**config.mk**
```make
export PLATFORM = asap7
export DESIGN_NAME = a5_keystream_packer
export DESIGN_NICKNAME = d
export VERILOG_FILES = /design/src/rtl/a5_keystream_packer.sv
export SDC_FILE = /design/constraint.sdc
export NUM_CORES = 1
export LEC_CHECK = 0
export ABC_AREA = 1
export ABC_CLOCK_PERIOD_IN_PS = 1410
export BUFFER_PORTS_ARGS = -buffer_cell BUFx2_ASAP7_75t_R
export CAP_MARGIN = 20
export CORE_ASPECT_RATIO = 0.5
export CORE_UTILIZATION = 66
export CORNER = WC
export DETAILED_ROUTE_END_ITERATION = 8
export PLACE_DENSITY = 0.88
export SETUP_SLACK_MARGIN = 5.0
export SYNTH_ARGS = -nofsm -noshare
export SYNTH_HDL_FRONTEND = slang
export SYNTH_SLANG_ARGS = --single-unit
export TNS_END_PERCENT = 30
```
**constraint.sdc**
```tcl
# times in ps, capacitances in fF
create_clock -name clk -period 1410 [get_ports clk]
set_input_delay 0 -clock clk [delete_from_list [all_inputs] [get_ports clk]]
set_output_delay 0 -clock clk [all_outputs]
set_load 5 [all_outputs]
```
**src/rtl/a5_keystream_packer.sv**
```systemverilog
`timescale 1ns/1ps
// a5_keystream_packer: runs an A5/1 keystream generator and packs its
// serial output LSB-first into WORD_WIDTH-bit words with a per-load length
// limit. Words are queued in a show-ahead FIFO with a {last, bits, data} entry.

// ---------------------------------------------------------------------------
// a5_generator: A5/1 keystream generator with a load/stall interface.
// The key stream is bit i = bit (i%8) of byte i/8, where byte 0 is key_i[63:56].
// The frame stream is bit i = frame_i[i].
// ---------------------------------------------------------------------------
module a5_generator (
    input  logic        clk,
    input  logic        reset_n,
    input  logic        load_i,
    input  logic        stall_i,
    input  logic [63:0] key_i,
    input  logic [21:0] frame_i,
    output logic        valid_o,
    output logic        bit_o
);
    // The sequencer steps through four phases:
    //   0..63   : key mixing.
    //   64..85  : frame mixing.
    //   86..186 : 100 discarded majority steps, plus one pre-step so that the
    //             first keystream bit is already on bit_o.
    //   187     : output phase. A majority step is taken per consumed bit.
    localparam logic [7:0] KEY_END   = 8'd64;
    localparam logic [7:0] MIX_END   = 8'd86;
    localparam logic [7:0] OUT_PHASE = 8'd187;

    logic [18:0] r1_q, r1_d, r1_step;
    logic [21:0] r2_q, r2_d, r2_step;
    logic [22:0] r3_q, r3_d, r3_step;
    logic [7:0]  cnt_q, cnt_d;
    logic [63:0] key_q;
    logic [21:0] frame_q;
    logic        maj;
    logic        in_bit;

    // Next LFSR state: regular clocking during mixing, majority clocking afterwards.
    always_comb begin
        // NOTE: every signal gets a default first so no path leaves it unassigned (no latch).
        r1_d    = r1_q;
        r2_d    = r2_q;
        r3_d    = r3_q;
        cnt_d   = cnt_q;
        in_bit  = 1'b0;
        maj     = (r1_q[8] & r2_q[10]) | (r1_q[8] & r3_q[10]) | (r2_q[10] & r3_q[10]);
        r1_step = {r1_q[17:0], r1_q[18] ^ r1_q[17] ^ r1_q[16] ^ r1_q[13]};
        r2_step = {r2_q[20:0], r2_q[21] ^ r2_q[20]};
        r3_step = {r3_q[21:0], r3_q[22] ^ r3_q[21] ^ r3_q[20] ^ r3_q[7]};
        if (cnt_q < KEY_END) begin
            in_bit = key_q[{~cnt_q[5:3], cnt_q[2:0]}];
        end else if (cnt_q < MIX_END) begin
            in_bit = frame_q[cnt_q[4:0]];
        end
        if (!stall_i) begin
            if (cnt_q < MIX_END) begin
                r1_d = r1_step ^ {18'd0, in_bit};
                r2_d = r2_step ^ {21'd0, in_bit};
                r3_d = r3_step ^ {22'd0, in_bit};
            end else begin
                if (r1_q[8] == maj) r1_d = r1_step;
                if (r2_q[10] == maj) r2_d = r2_step;
                if (r3_q[10] == maj) r3_d = r3_step;
            end
            if (cnt_q != OUT_PHASE) cnt_d = cnt_q + 8'd1;
        end
    end

    // State registers. A load restarts mixing from an all-zero LFSR state.
    always_ff @(posedge clk or negedge reset_n) begin
        // NOTE: sequential state uses non-blocking assignments so all registers update together.
        if (!reset_n) begin
            r1_q    <= '0;
            r2_q    <= '0;
            r3_q    <= '0;
            cnt_q   <= '0;
            key_q   <= '0;
            frame_q <= '0;
        end else if (load_i) begin
            r1_q    <= '0;
            r2_q    <= '0;
            r3_q    <= '0;
            cnt_q   <= '0;
            key_q   <= key_i;
            frame_q <= frame_i;
        end else begin
            r1_q  <= r1_d;
            r2_q  <= r2_d;
            r3_q  <= r3_d;
            cnt_q <= cnt_d;
        end
    end

    assign valid_o = (cnt_q == OUT_PHASE);
    assign bit_o   = r1_q[18] ^ r2_q[21] ^ r3_q[22];
endmodule

// ---------------------------------------------------------------------------
// a5_fifo: a show-ahead FIFO with a synchronous flush.
// A write into a full FIFO is accepted when a pop happens in the same cycle.
// ---------------------------------------------------------------------------
module a5_fifo #(
    parameter int WIDTH = 8,
    parameter int DEPTH = 4
) (
    input  logic             clk,
    input  logic             reset_n,
    input  logic             flush_i,
    input  logic             wr_en_i,
    input  logic [WIDTH-1:0] wr_data_i,
    input  logic             rd_en_i,
    output logic [WIDTH-1:0] rd_data_o,
    output logic             full_o,
    output logic             empty_o
);
    localparam int AW = $clog2(DEPTH);

    logic [WIDTH-1:0] mem_q [DEPTH];
    logic [AW:0]      wr_ptr_q, rd_ptr_q;
    logic             do_rd, do_wr;

    assign empty_o   = (wr_ptr_q == rd_ptr_q);
    assign full_o    = (wr_ptr_q[AW] != rd_ptr_q[AW]) && (wr_ptr_q[AW-1:0] == rd_ptr_q[AW-1:0]);
    assign do_rd     = rd_en_i && !empty_o;
    assign do_wr     = wr_en_i && (!full_o || do_rd);
    assign rd_data_o = mem_q[rd_ptr_q[AW-1:0]];

    // Pointer update. A flush wins over any push or pop in the same cycle.
    always_ff @(posedge clk or negedge reset_n) begin
        if (!reset_n) begin
            wr_ptr_q <= '0;
            rd_ptr_q <= '0;
        end else if (flush_i) begin
            wr_ptr_q <= '0;
            rd_ptr_q <= '0;
        end else begin
            if (do_wr) wr_ptr_q <= wr_ptr_q + 1'b1;
            if (do_rd) rd_ptr_q <= rd_ptr_q + 1'b1;
        end
    end

    // Storage write.
    always_ff @(posedge clk) begin
        // NOTE: the storage array has no reset; entries are only visible once written.
        if (do_wr && !flush_i) mem_q[wr_ptr_q[AW-1:0]] <= wr_data_i;
    end
endmodule

// ---------------------------------------------------------------------------
// a5_keystream_packer: the top level.
// ---------------------------------------------------------------------------
module a5_keystream_packer #(
    parameter int WORD_WIDTH = 32,
    parameter int FIFO_DEPTH = 4,
    parameter int LEN_WIDTH  = 16
) (
    input  logic                          clk,
    input  logic                          reset_n,
    input  logic                          load,
    input  logic [63:0]                   key,
    input  logic [21:0]                   frame,
    input  logic [LEN_WIDTH-1:0]          num_bits,
    input  logic                          rd_en,
    output logic [WORD_WIDTH-1:0]         data_out,
    output logic                          data_last,
    output logic [$clog2(WORD_WIDTH):0]   data_bits,
    output logic                          empty,
    output logic                          busy,
    output logic                          done
);
    localparam int BW = $clog2(WORD_WIDTH) + 1;
    localparam int EW = 1 + BW + WORD_WIDTH;

    localparam logic [1:0] S_IDLE = 2'd0;
    localparam logic [1:0] S_RUN  = 2'd1;
    localparam logic [1:0] S_TAIL = 2'd2;
    localparam logic [1:0] S_DONE = 2'd3;

    logic [1:0]            state_q, state_d;
    logic [LEN_WIDTH-1:0]  count_q, count_d;
    logic                  unlim_q, unlim_d;
    logic [WORD_WIDTH-1:0] shift_q, shift_d;
    logic [BW-1:0]         fill_q, fill_d;

    logic                  gen_valid, gen_bit, stall, capture;
    logic                  word_full, limit_hit, can_wr, wr_en;
    logic                  fifo_full, fifo_empty;
    logic [EW-1:0]         fifo_head;

    assign word_full = (fill_q == BW'(WORD_WIDTH));
    assign limit_hit = !unlim_q && (count_q == '0);
    assign stall     = word_full || fifo_full || (state_q != S_RUN) || limit_hit;
    assign capture   = (state_q == S_RUN) && gen_valid && !stall;
    // A full FIFO still takes the write when the consumer pops in the same cycle.
    assign can_wr    = !fifo_full || (rd_en && !fifo_empty);

    a5_generator u_gen (
        .clk     (clk),
        .reset_n (reset_n),
        .load_i  (load),
        .stall_i (stall),
        .key_i   (key),
        .frame_i (frame),
        .valid_o (gen_valid),
        .bit_o   (gen_bit)
    );

    // Packer and FSM next state. A load overrides everything else in its cycle.
    always_comb begin
        state_d = state_q;
        count_d = count_q;
        unlim_d = unlim_q;
        shift_d = shift_q;
        fill_d  = fill_q;
        wr_en   = 1'b0;
        if (load) begin
            state_d = S_RUN;
            count_d = num_bits;
            unlim_d = (num_bits == '0);
            shift_d = '0;
            fill_d  = '0;
        end else begin
            case (state_q)
                S_RUN: begin
                    if (word_full) begin
                        if (can_wr) begin
                            wr_en   = 1'b1;
                            shift_d = '0;
                            fill_d  = '0;
                            if (limit_hit) state_d = S_DONE;
                        end
                    end else if (limit_hit) begin
                        state_d = (fill_q != '0) ? S_TAIL : S_DONE;
                    end else if (capture) begin
                        shift_d[fill_q[BW-2:0]] = gen_bit;
                        fill_d = fill_q + 1'b1;
                        if (!unlim_q) count_d = count_q - 1'b1;
                    end
                end
                S_TAIL: begin
                    if (can_wr) begin
                        wr_en   = 1'b1;
                        shift_d = '0;
                        fill_d  = '0;
                        state_d = S_DONE;
                    end
                end
                default: ;
            endcase
        end
    end

    // Packer and FSM registers.
    always_ff @(posedge clk or negedge reset_n) begin
        if (!reset_n) begin
            state_q <= S_IDLE;
            count_q <= '0;
            unlim_q <= 1'b0;
            shift_q <= '0;
            fill_q  <= '0;
        end else begin
            state_q <= state_d;
            count_q <= count_d;
            unlim_q <= unlim_d;
            shift_q <= shift_d;
            fill_q  <= fill_d;
        end
    end

    a5_fifo #(
        .WIDTH (EW),
        .DEPTH (FIFO_DEPTH)
    ) u_fifo (
        .clk       (clk),
        .reset_n   (reset_n),
        .flush_i   (load),
        .wr_en_i   (wr_en),
        .wr_data_i ({limit_hit, fill_q, shift_q}),
        .rd_en_i   (rd_en),
        .rd_data_o (fifo_head),
        .full_o    (fifo_full),
        .empty_o   (fifo_empty)
    );

    // When the FIFO is empty, the head is forced to zero so no stale entry is shown.
    assign data_out  = fifo_empty ? '0 : fifo_head[WORD_WIDTH-1:0];
    assign data_bits = fifo_empty ? '0 : fifo_head[WORD_WIDTH +: BW];
    assign data_last = fifo_empty ? 1'b0 : fifo_head[EW-1];
    assign empty     = fifo_empty;
    assign busy      = (state_q == S_RUN) || (state_q == S_TAIL);
    assign done      = (state_q == S_DONE);
endmodule

```
# After elaboration in Yosys (flattened, before gate mapping)
# Memory sizes are Yosys's and may differ from the RTL's.
# Cells that the tools add are included.
[totals]
ff_bits = 221
ram_bits = 156
inputBits = 106
out_inout_bits = 42
word_cells = 166
memories = 1
[memory_table]
columns = ["memory", "depth", "word_bits", "read_ports", "rd_ports_with_merged_regs", "wr", "line", "source"]
rows = [
  ["u_fifo.mem_q", 4, 39, 1, 0, 1, "120", "logic [WIDTH-1:0] mem_q [DEPTH];"],
]
[classes]
addsub = 5
n_lt_le_gt_ge = 6
eq_ne = 23
muxes = 63
bitwise = 18
n_reduce_logical = 37
[op_table]
columns = ["operator", "n"]
rows = [
  ["2-to-1 mux 32 bit", 6],
  ["2-to-1 mux 16 bit", 6],
  ["2-to-1 mux 23 bit", 4],
  ["2-to-1 mux 22 bit", 4],
  ["2-to-1 mux 19 bit", 4],
  ["case mux 32 bit (2 select lines)", 1],
  ["2-to-1 mux 6 bit", 6],
  ["bitwise mux 32 bit", 1],
  ["zero test 16 bit", 2],
  ["2-to-1 mux 8 bit", 3],
  ["XOR 23 x 1 -> 23 bit", 1],
  ["XOR 22 x 1 -> 22 bit", 1],
  ["XOR 19 x 1 -> 19 bit", 1],
  ["< comparator 8 x 7 -> 1 bit, second input constant", 2],
  ["inequality test 4 bit, second input constant", 4],
  ["subtractor 16 x 1 -> 16 bit, second input constant", 1],
  ["< comparator 5 x 6 -> 1 bit, second input constant", 2],
  ["2-to-1 mux 1 bit", 12],
  ["2-to-1 mux 2 bit", 6],
  ["2-to-1 mux 3 bit", 4],
  ["case mux 6 bit (2 select lines)", 1],
  ["nonzero test 3 bit", 4],
  ["AND reduction 5 bit", 2],
  ["nonzero test 2 bit", 5],
  ["other kinds (33)", 69],
]

# Depth between registers and ports, before layout
# Gate-level depths: netlist (run 1).
[logic_depth]
ltp_word = 12
depth_mapped = 13
mapped_depth_nobuf = 12

# By module
# Synthesis (run 1) repeated with hierarchy kept, for this count alone.
[unflattened]
hier_cells = 2472
hier_area_um2 = 330.499
[modules_own_cells]
columns = ["mod", "instances", "cells_per_inst", "area_each_um2", "seq_area_each_um2"]
rows = [
  ["a5_fifo", 1, 1083, 135.157, 47.764],
  ["a5_generator", 1, 693, 113.534, 59.895],
  ["a5_keystream_packer", 1, 696, 81.808, 21.608],
]

# Worst setup path before layout (run 1)
# No wires, ideal clock.
[synth_timing]
path_type = "reg2reg"
startpoint = "reg u_fifo.wr_ptr_q[1]"
endpoint = "mem u_fifo.mem_q[0][35] in the netlist's numbering"
setup_time_ps = 28.5
arrival_ps = 531.1
required_time_ps = 1381.5
setup_slack_ps = 850.4
stages_incl_launch_ff = 11
n_path_buf = 2
period_less_slack_ps = 559.6
path_cell_list = "DFFASRHQNx1 -> XOR2x2 -> NOR2x1 -> NAND2x2 -> NOR2x1 -> OR4x2 -> NOR2x2 -> AND2x4 -> BUFx12f -> BUFx6f -> AO21x2"
[synth_between]
elab_chain_cells = 12
elab_cells_between_ends = 15
cone_classes = "2 x eq/ne; 6 x mux; 7 x reduce/logical"
[synth_lines]
columns = ["element", "line", "source"]
rows = [
  ["from (decl)", "121", "logic [AW:0] wr_ptr_q, rd_ptr_q;"],
  ["from (signal assigned)", "139", "if (do_wr) wr_ptr_q <= wr_ptr_q + 1'b1;"],
  ["== test 3 bit or == test 2 bit (tied branches)", "124, 125", ""],
  ["zero test 1 bit or logical AND 1 bit (tied branches)", "126, 197, 125", ""],
  ["logical AND 1 bit or zero test 1 bit (tied branches)", "126, 197, 127", ""],
  ["logical OR 1 bit", "127, 197", ""],
  ["2-to-1 mux 1 bit", "228, 243", ""],
  ["2-to-1 mux 1 bit", "227", "if (word_full) begin"],
  ["case mux 1 bit (2 select lines)", "225", "case (state_q)"],
  ["2-to-1 mux 1 bit", "218", "if (load) begin"],
  ["logical AND 1 bit", "127", "assign do_wr = wr_en_i && (!full_o || do_rd);"],
  ["logical AND 1 bit", "147", "if (do_wr && !flush_i) mem_q[wr_ptr_q[AW-1:0]] <= wr_data_i;"],
  ["2-to-1 mux 1 bit", "147", ""],
  ["2-to-1 mux 1 bit (not written as such)", "147", ""],
  ["to (decl)", "120", ""],
]
# Parallel ways exist; a longest one is shown, timed or not.

# Final worst setup path (run 1)
[layout_timing]
startpoint = "reg u_gen.cnt_q[0]"
endpoint = "reg u_gen.r3_q[0]"
[layout_between]
elab_chain_cells = 8
elab_cells_between_ends = 14
cone_classes = "2 x order compare; 9 x mux; 1 x bitwise; 2 x reduce/logical"
[layout_lines]
columns = ["element", "line", "source"]
rows = [
  ["from (decl)", "34", "logic [7:0] cnt_q, cnt_d;"],
  ["from (signal assigned)", "92", "cnt_q <= cnt_d;"],
  ["binary-select mux 1 bit (select 5 bit)", "55", "in_bit = frame_q[cnt_q[4:0]];"],
  ["2-to-1 mux 1 bit (not written as such)", "55", ""],
  ["2-to-1 mux 1 bit", "54", "end else if (cnt_q < MIX_END) begin"],
  ["2-to-1 mux 1 bit", "52", "if (cnt_q < KEY_END) begin"],
  ["XOR 23 x 1 -> 23 bit", "61", "r3_d = r3_step ^ {22'd0, in_bit};"],
  ["2-to-1 mux 23 bit", "58", "if (cnt_q < MIX_END) begin"],
  ["2-to-1 mux 23 bit", "57", "if (!stall_i) begin"],
  ["2-to-1 mux 23 bit", "81", "end else if (load_i) begin"],
  ["to (signal assigned)", "91", "r3_q <= r3_d;"],
  ["to (decl)", "33", "logic [22:0] r3_q, r3_d, r3_step;"],
]
# Parallel ways exist; a longest one is shown, timed or not. The select of a mux whose other input is x is not followed.
# A chain may end at the register's enable or synchronous reset.

==> qor.yml, run 1 <==
power_and_ir_drop:
  irDropWorstVdd_v: 0.00127
  p_leak_uw: 3.60
  combPwrFrac_pct: 39.9
  power.density_mw_per_mm2: 2110
  seq_power_share_pct: 37.7
  p_switching_uw: 280
  swShare_pct: 38.5
  p_int_uw: 443
  clkPwrFrac_pct: 22.5
critical_path:
  crit_chain: "BUFx3 -> INVx2 -> BUFx2 -> NOR2x1 -> OAI21x1 -> AOI21x1 -> NOR3x1 -> AOI21x1 -> NAND2x1 -> AOI21x1 -> NOR3x1 -> OAI21x1"
  r2r-start: "u_gen.cnt_q[0]$_DFFE_PN0P_"
  crit_path_start_kind: "flip-flop"
  path_buf_inv: 3
  cpMaxStageDelayCell: "INVx2"
  cp-startpoint: "u_gen.cnt_q[0]$_DFFE_PN0P_"
  path_class: "flip-flop to flip-flop"
  cp_max_fo: 42
  timing.rr.end: "u_gen.r3_q[0]$_DFFE_PN0P_"
  crit_required_ps: 1504
  critical_path.top_delay_family: "buffers and inverters"
  end_kind: "flip-flop"
  cp-endpoint: "u_gen.r3_q[0]$_DFFE_PN0P_"
  cp.depth: 12
  reg2regPathDepth: 12
  crit_path_max_incr_delay_ps: 139
  critPathArrivalTime_ps: 977
  rrSetupSlack_ps: 527
  cp_common_cell: "AOI21x1"
placement:
  io_buffer_count: 147
  placed_cell_area_um2: 304
  globalplace.congestion: 0.554
  dp_hpwl_mm: 3.63
  place_inst: 2495
global_route:
  overflow: 0
  grt_pass1_vias: 20600
  grt_pass1_wl_mm: 10.7
  grt_usage_pct: 15.5
  grt_max_degree: 109
floorplan:
  core_um2: 431
  boundaryPins: 148
  fp.dieH_um: 16.8
  row_count: 54
  start_util_pct: 67.2
  die_area_um2: 532
  chipWidth_um: 31.6
routing:
  vias: 22400
  ant_nets: 0
  via_per_inst: 7.55
  drc: 0
  drtIter0Drc: 562
  m3_wirelength_mm: 3.61
  wl_mm: 6.91
  wl_m2_mm: 2.10
  dr.pass1.iters: 5
  wl_per_cell_um: 2.33
  routed-wl-m4_um: 829
finish:
  post-route-util_pct: 79.9
  regArea_um2: 129
  diodes: 0
  fill_cells: 1743
  mostFrequentLayoutCells: "BUFx2, NOR2x1, AO21x1"
  layout.nets: 2928
  final-instance-count-excl-fill: 2970
  final_common_cell: "BUFx2"
  multi_input_area_um2: 139
  layout-area-overhead-vs-synth_pct: 18.9
  layout-drive-gt1-share_pct: 30.8
  fin_area_um2: 345
clocking:
  cts_tree: "built"
  clock_sinks: 377
  clock-root-buffer: "BUFx8"
  cts_buffers: 19
  clk_pin_slew_ps: 28
  postCtsSetupBuffers: 0
  clk_latency_ps: 129
  clockBufferDepth: 3
  cts_max_level: 1
yosys:
  synthArstFlopShare_pct: 58.6
  syn_area_um2: 290
  synth_seq_area_share_pct: 44.6
  synth.area.top_cells: "DFFASRHQNx1, DFFHQNx1, NOR2x1, AO21x1, NAND2x1"
  netlist.area_leader.share_pct: 28.9
  yosysUniqueCellTypes: 42
  synth_seq_cells: 377
  syn_inst: 2106
  yosys_warnings: 1
  syn_avg_cell_area_um2: 0.138
  yosys.area.top_type: "DFFASRHQNx1"
  synth_ff_type: "DFFASRHQNx1"
timing:
  hold_viol: 0
  finalCritPeriodShare_pct: 62.6
  rsz0062_at_grt: "no"
  slew_violations: 0
  slew_headroom_pct: 6.36
  max_freq_mhz: 1130
  fin_tns_setup_ps: 0
  period_needed_ps: 883
  worst_slew_pin_slew_ps: 300
  fin_hold_ws_ps: 3.07
  fin_skew_ps: 12.9
  setup_viol: 0
min_path:
  min_path_type: "primary input to asynchronous set/reset pin"
run:
  cap_violations: 0
run_status:
  status: "finished clean"
state kept, by name, summed over array words and instances, names as in the netlist, 6 cells and up:
| register | cells |
|---|---|
| count_q | 16 |
| u_gen.cnt_q | 8 |
| shift_q | 32 |
| u_gen.r3_q | 23 |
| fill_q | 6 |
| u_gen.frame_q | 22 |
| u_gen.r1_q | 19 |
| u_gen.key_q | 64 |
| u_gen.r2_q | 22 |
| u_fifo.mem_q | 156 |
cell families (layout without fill, tap and decap cells):
logic type	after synthesis	count (layout)	synth area share (%)
buf+inv	340	848	7.36
simple gates	656	656	21.1
compound gates	705	705	25.5
other cells	1	221	0.0151
xor+xnor	27	27	1.50
flops	377	377	44.6
synthesized netlist by cell type, types with 5 or more instances:
| master | instances |
|---|---|
| NAND2x1 | 132 |
| INVx1 | 194 |
| AND3x1 | 28 |
| OA21x2 | 54 |
| AO21x1 | 326 |
| OA211x2 | 6 |
| DFFHQNx1 | 156 |
| DFFASRHQNx1 | 221 |
| NAND2x2 | 29 |
| AOI21x1 | 76 |
| NOR3x1 | 8 |
| BUFx2 | 105 |
| AO22x1 | 57 |
| AND2x2 | 44 |
| NOR2x1 | 347 |
| BUFx12f | 5 |
| OR3x1 | 44 |
| OAI21x1 | 93 |
| BUFx6f | 13 |
| BUFx3 | 14 |
| OAI22x1 | 45 |
| XOR2x2 | 23 |
| AO21x2 | 40 |
worst min-delay path, delay by kind of cell:
kind                   cells  cell delay [ps]
buffers and inverters      5              181
metal layers:
| layer | share of wire [%] | track usage (%) |
|---|---|---|
| M2 | 30 | 34.0 |
| M7 | 0 | 0 |
| M5 | 5.3 | 4.59 |
| M6 | 0.014 | 0 |
| M4 | 12 | 2.55 |
| M3 | 52 | 34.2 |
power groups by stage:
| stage | Sequential [uW] | Clock (uW) | Combinational (uW) |
|---|---|---|---|
| after floorplan | 273 | 0 | 238 |
| after global placement | 277 | 0 | 258 |
| after detailed placement | 278 | 0 | 260 |
| after CTS | 272 | 161 | 280 |
| after global routing | 275 | 169 | 300 |
| final | 274 | 163 | 290 |
layout make-up:
| cell class | count | share of cell area, % |
|---|---|---|
| tap | 136 | 1.15 |
| timing repair buffer | 616 | 13.4 |
| clock buffer | 27 | 1.92 |
| clock inverter | 6 | 0.216 |
| multi-input combinational | 1388 | 40.4 |
| tie | 221 | 2.80 |
| inverter | 199 | 2.57 |
| sequential | 377 | 37.5 |
metrics by stage:
| stage | power, uW | setup WS [ps] |
|---|---|---|
| global placement | 535 | 627 |
| finish | 726 | 527 |
| floorplan | 511 | 850 |
| global route | 744 | 525 |
| detailed placement | 538 | 608 |
| CTS | 713 | 601 |
what timing repair did:
| action | in CTS | in global routing |
|---|---|---|
| endpoints found under the hold margin | 216 | 1 |
| hold buffers | 439 | 1 |
| endpoints found under the setup margin | 0 | 0 |
how the worst min path moves through the flow:
stage | from | to | slack, ps | cells after the start
final | reset_n | u_gen.cnt_q[1]$_DFFE_PN0P_ | 3 | 5
after detailed placement | reset_n | u_gen.frame_q[16]$_DFFE_PN0P_ | 31 | 1
after CTS | key[17] | u_gen.key_q[17]$_DFFE_PN0P_ | 0.02 | 6
after floorplan | reset_n | count_q[0]$_DFFE_PN0P_ | -28 | 0
after global routing | key[17] | u_gen.key_q[17]$_DFFE_PN0P_ | 0.6 | 6
after global placement | reset_n | u_gen.frame_q[16]$_DFFE_PN0P_ | 32 | 1
Power figures use the tool's default switching activity.
==> run 2: changes to the inputs <==
ABC_CLOCK_PERIOD_IN_PS = 810   (was 1410)
CORE_UTILIZATION = 55   (was 66)
PLACE_DENSITY = 0.78   (was 0.88)
clock period = 810 ps   (was 1410 ps; I/O delays follow)
==> qor.yml, run 2 (synthesis gave the netlist of run 1 again) <==
run_status:
  status: "finished with violations"
  violations: "negative hold slack"
clocking:
  cts_buffers: 19
  cts_max_level: 1
  clockBufferDepth: 3
  postCtsSetupBuffers: 0
  clock_sinks: 377
  postCtsHoldBufs: 499
  cts_tree: "built"
  clock-root-buffer: "BUFx8"
  clk_pin_slew_ps: 29
  clk_latency_ps: 132
global_route:
  grt_pass1_vias: 20500
  grt_max_degree: 87
  grt_pass1_wl_mm: 10.0
  grt_usage_pct: 12.0
  overflow: 0
timing:
  slew_headroom_pct: 10.4
  worst_slew_pin_slew_ps: 287
  fin_tns_setup_ps: 0
  setup_viol: 0
  slew_violations: 0
  rsz0062_at_grt: "no"
  finalCritPeriodShare_pct: 88.1
  fin_hold_ws_ps: -12.0
  period_needed_ps: 713
  max_freq_mhz: 1400
  hold_viol: 15
  fin_skew_ps: 14.9
finish:
  final_common_cell: "BUFx2"
  final-instance-count-excl-fill: 3050
  mostFrequentLayoutCells: "BUFx2, NOR2x1, AO21x1"
  diodes: 0
  post-route-util_pct: 67.9
  largest_reg_flops: 156
  layout-area-overhead-vs-synth_pct: 20.9
  layout-drive-gt1-share_pct: 32.4
  layout.nets: 2997
routing:
  vias: 21700
  ant_nets: 0
  m3_wirelength_mm: 3.31
  wl_per_cell_um: 2.05
  drc: 0
  drtIter0Drc: 643
  wl_mm: 6.27
  wl_m2_mm: 2.20
  via_per_inst: 7.11
  dr.pass1.iters: 4
  routed-wl-m4_um: 551
critical_path:
  end_kind: "flip-flop"
  critPathArrivalTime_ps: 832
  path_class: "flip-flop to flip-flop"
  cp_max_fo: 33
  crit_required_ps: 928
  crit_path_start_kind: "flip-flop"
power_and_ir_drop:
  p_int_uw: 784
  combPwrFrac_pct: 39.2
  p_switching_uw: 478
  irDropWorstVdd_v: 0.00307
  swShare_pct: 37.8
  p_leak_uw: 3.70
  clkPwrFrac_pct: 23.3
  seq_power_share_pct: 37.5
  power.density_mw_per_mm2: 3610
placement:
  place_inst: 2518
  dp_hpwl_mm: 3.44
  globalplace.congestion: 0.553
  io_buffer_count: 147
floorplan:
  fp.dieH_um: 18.2
  core_um2: 516
  chipWidth_um: 34.5
  boundaryPins: 148
  die_area_um2: 629
  row_count: 59
  start_util_pct: 56.2
run:
  cap_violations: 0
min_path:
  min_path_type: "primary input to asynchronous set/reset pin"
[run 2: final cells by class]
class                   instances  area [um^2]
fillers                      2391          166
multi-input cells            1388          139
flip-flops and latches        377          129
repair buffers                685         51.1
tie cells                     221         9.67
inverters                     199         8.86
clock buffers                  27         7.09
well taps                     148         4.32
clock inverters                 5        0.991
[run 2: worst paths after layout]
path | start | endpoint | slack (ps) | cells past startpoint
setup / recovery | u_fifo.wr_ptr_q[0]$_DFFE_PN0P_ | u_fifo.mem_q[2][37]$_DFFE_PP_ | 97 | 10
hold / removal | reset_n | u_gen.r1_q[8]$_DFFE_PN0P_ | -12 | 5
setup reg to reg | u_fifo.wr_ptr_q[0]$_DFFE_PN0P_ | u_fifo.mem_q[2][37]$_DFFE_PP_ | 97 | 10
hold reg to reg | u_gen.r3_q[19]$_DFFE_PN0P_ | u_gen.r3_q[20]$_DFFE_PN0P_ | 76 | 1
max in group asynchronous | reset_n | shift_q[21]$_DFFE_PN0P_ | 721 | 5
min in group clk | num_bits[5] | count_q[5]$_DFFE_PN0P_ | 7 | 6
[run 2: critical path, stage by stage (launching register included)]
cell and delay (ps):
DFFASRHQNx1 149, XOR2x1 59, NOR2x1 34, NAND2x2 29, NOR2x1 37, OR4x2 105, NOR2x2 31, AND2x4 68
BUFx6f 72, NOR2x1 29, AO21x2 41
[run 2: metal layers]
layer	GRT usage [%]	share of wire [%]	vias up
M1	-	-	8263
M2	27.1	35	11800
M3	26.9	53	1386
M4	1.73	8.8	200
M5	2.36	3.2	2
M6	0	0	0
M7	0	0	-
[run 2: stage by stage]
step / worst slack, ps / power (uW) / area [um^2]
5_1_grt: 77.0 / 1310 / 351
6_report: 96.6 / 1270 / 351
3_3_place_gp: 140 / 931 / 306
2_1_floorplan: 250 / 887 / 300
3_5_place_dp: 126 / 934 / 306
4_1_cts: 117 / 1260 / 351
[run 2: power by group through the flow]
stage	Sequential [uW]	Combinational, uW	Clock, uW
after floorplan	474	412	0
after global placement	483	448	0
after detailed placement	483	451	0
after CTS	474	488	297
after global routing	477	519	309
final	475	496	295
==> run 3: changes to the inputs <==
ABC_CLOCK_PERIOD_IN_PS = 590   (was 810)
CTS_BUF_LIST = BUFx4_ASAP7_75t_R BUFx8_ASAP7_75t_R BUFx16f_ASAP7_75t_R   (was default)
clock period = 590 ps   (was 810 ps; I/O delays follow)
==> qor.yml, run 3 (synthesis gave the netlist of run 1 again) <==
routing:
  wl_mm: 6.15
  wl_per_cell_um: 2.01
  dr.pass1.iters: 4
  drc: 0
  top_layer_used: "M5"
  ant_nets: 0
  m3_wirelength_mm: 3.25
  routed-wl-m4_um: 555
  wl_m2_mm: 2.13
  vias: 21500
  via_per_inst: 7.03
  drtIter0Drc: 458
finish:
  largest_reg_flops: 156
  mostFrequentLayoutCells: "BUFx2, NOR2x1, AO21x1"
  post-route-util_pct: 68.2
  layout.nets: 3009
  layout-area-overhead-vs-synth_pct: 21.5
  diodes: 0
  final_common_cell: "BUFx2"
  layout-drive-gt1-share_pct: 32.7
global_route:
  overflow: 0
  grt_pass1_wl_mm: 9.91
  grt_max_degree: 85
  grt_pass1_vias: 20300
  grt_usage_pct: 11.8
critical_path:
  crit_chain: "AND4x1 -> NAND2x1 -> NOR2x1 -> AND2x4 -> NOR2x2 -> AOI21x1 -> AOI21x1 -> BUFx3 -> NAND2x1 -> NAND2x1 -> OAI21x1"
  crit_path_start_kind: "flip-flop"
  rrSetupSlack_ps: 19
  timing.rr.end: "shift_q[2]$_DFFE_PN0P_"
  critPathArrivalTime_ps: 661
  crit_required_ps: 680
  r2r-start: "count_q[6]$_DFFE_PN0P_"
  cp_max_fo: 10
  cp_common_cell: "NAND2x1"
  end_kind: "flip-flop"
  reg2regPathDepth: 11
  cpMaxStageDelayCell: "DFFASRHQNx1"
  path_class: "flip-flop to flip-flop"
  crit_path_max_incr_delay_ps: 100
timing:
  setup_viol: 0
  max_freq_mhz: 1750
  slew_headroom_pct: 18.3
  fin_ws_ps: 19.2
  finalCritPeriodShare_pct: 96.7
  fin_tns_setup_ps: 0
  fin_skew_ps: 13.4
  rsz0062_at_grt: "yes"
  period_needed_ps: 571
  slew_violations: 0
  hold_viol: 0
  worst_slew_pin_slew_ps: 262
floorplan:
  start_util_pct: 56.2
  row_count: 59
  core_um2: 516
  die_area_um2: 629
  chipWidth_um: 34.5
  fp.dieH_um: 18.2
  boundaryPins: 148
power_and_ir_drop:
  combPwrFrac_pct: 40.4
  irDropWorstVdd_v: 0.00267
  p_leak_uw: 3.78
  clkPwrFrac_pct: 22.7
  finalPower_uw: 1740
  power.density_mw_per_mm2: 4950
  seq_power_share_pct: 36.9
  swShare_pct: 37.6
  p_int_uw: 1080
  p_switching_uw: 655
clocking:
  clockBufferDepth: 3
  clk_pin_slew_ps: 27
  cts_max_level: 1
  cts_buffers: 19
  clk_latency_ps: 128
  clock_sinks: 377
  cts_tree: "built"
  clock-root-buffer: "BUFx8"
min_path:
  min_path_type: "primary input to flip-flop"
  whs_path_depth: 6
  hold_path_end: "u_gen.key_q[20]$_DFFE_PN0P_"
  min_from: "key[20]"
run_status:
  status: "finished clean"
placement:
  place_ws_ps: 25.9
  io_buffer_count: 147
  globalplace.congestion: 0.555
  dp_hpwl_mm: 3.61
run:
  cap_violations: 0
[run 3: cell types whose count changed in the layout (fill, tap and decap cells not counted), moves of 2 or more]
cell          change
BUFx2            -10
CKINVDCx5p33      +2
BUFx6f            +8
BUFx5             +3
BUFx4f            +2
BUFx3             +5
BUFx4             +3
CKINVDCx6p67      -2
INVx2             +3
[run 3: final cells by class]
| cell class | count | area, um^2 |
|---|---|---|
| multi-input cells | 1388 | 139 |
| tie cells | 221 | 9.67 |
| fillers | 2450 | 164 |
| well taps | 148 | 4.32 |
| flip-flops and latches | 377 | 129 |
| clock buffers | 26 | 6.88 |
| repair buffers | 697 | 52.9 |
| inverters | 199 | 8.86 |
| clock inverters | 7 | 0.977 |
[run 3: worst max-delay path by stage]
stage,from,end,slack (ps),depth (start not counted)
after floorplan,u_fifo.wr_ptr_q[1]$_DFFE_PN0P_,u_fifo.mem_q[0][35]$_DFFE_PP_,30,10
after global placement,u_fifo.rd_ptr_q[1]$_DFFE_PN0P_,u_fifo.mem_q[2][34]$_DFFE_PP_,37,10
after detailed placement,u_fifo.rd_ptr_q[1]$_DFFE_PN0P_,u_fifo.mem_q[2][34]$_DFFE_PP_,26,10
after CTS,u_fifo.rd_ptr_q[0]$_DFFE_PN0P_,data_out[19],15,6
after global routing,count_q[6]$_DFFE_PN0P_,shift_q[2]$_DFFE_PN0P_,-2,11
final,count_q[6]$_DFFE_PN0P_,shift_q[2]$_DFFE_PN0P_,19,11
[run 3: power by group through the flow]
stage / sequential [uW] / combinational, uW / clock, uW
2_1_floorplan: 651 / 565 / 0
3_3_place_gp: 655 / 641 / 0
3_5_place_dp: 656 / 646 / 0
4_1_cts: 643 / 694 / 396
5_1_grt: 646 / 738 / 415
6_report: 643 / 705 / 395
[run 3: what timing repair did]
item | CTS | global route
hold buffers | 457 | 0
endpoints found under the hold margin | 258 | 0
endpoints found under the setup margin | 39 | 55
setup buffers | 0 | 1
gates resized for setup | 5 | 11
[run 3: metal layers]
| metal | track usage, % | vias to the layer above |
|---|---|---|
| M7 | 0 | - |
| M6 | 0 | 0 |
| M5 | 2.44 | 0 |
| M4 | 1.81 | 218 |
| M3 | 26.6 | 1344 |
| M2 | 26.4 | 11700 |
| M1 | - | 8288 |
[run 3: stage by stage]
step / area [um^2] / instances / hold WS (ps)
CTS: 352 / 3062 / 0.149
finish: 352 / 3063 / 3.51
detailed placement: 311 / 2572 / 20.3
global placement: 311 / 2572 / 20.2
global route: 352 / 3063 / 0.580
floorplan: 300 / 2326 / -28.2
[run 3: critical path, delay by kind of cell (launching register included)]
kind | cells | cell delay [ps]
AND/OR/NAND/NOR | 7 | 256
flip-flops | 1 | 100
AO/OA/AOI/OAI | 3 | 96
buffers and inverters | 1 | 75
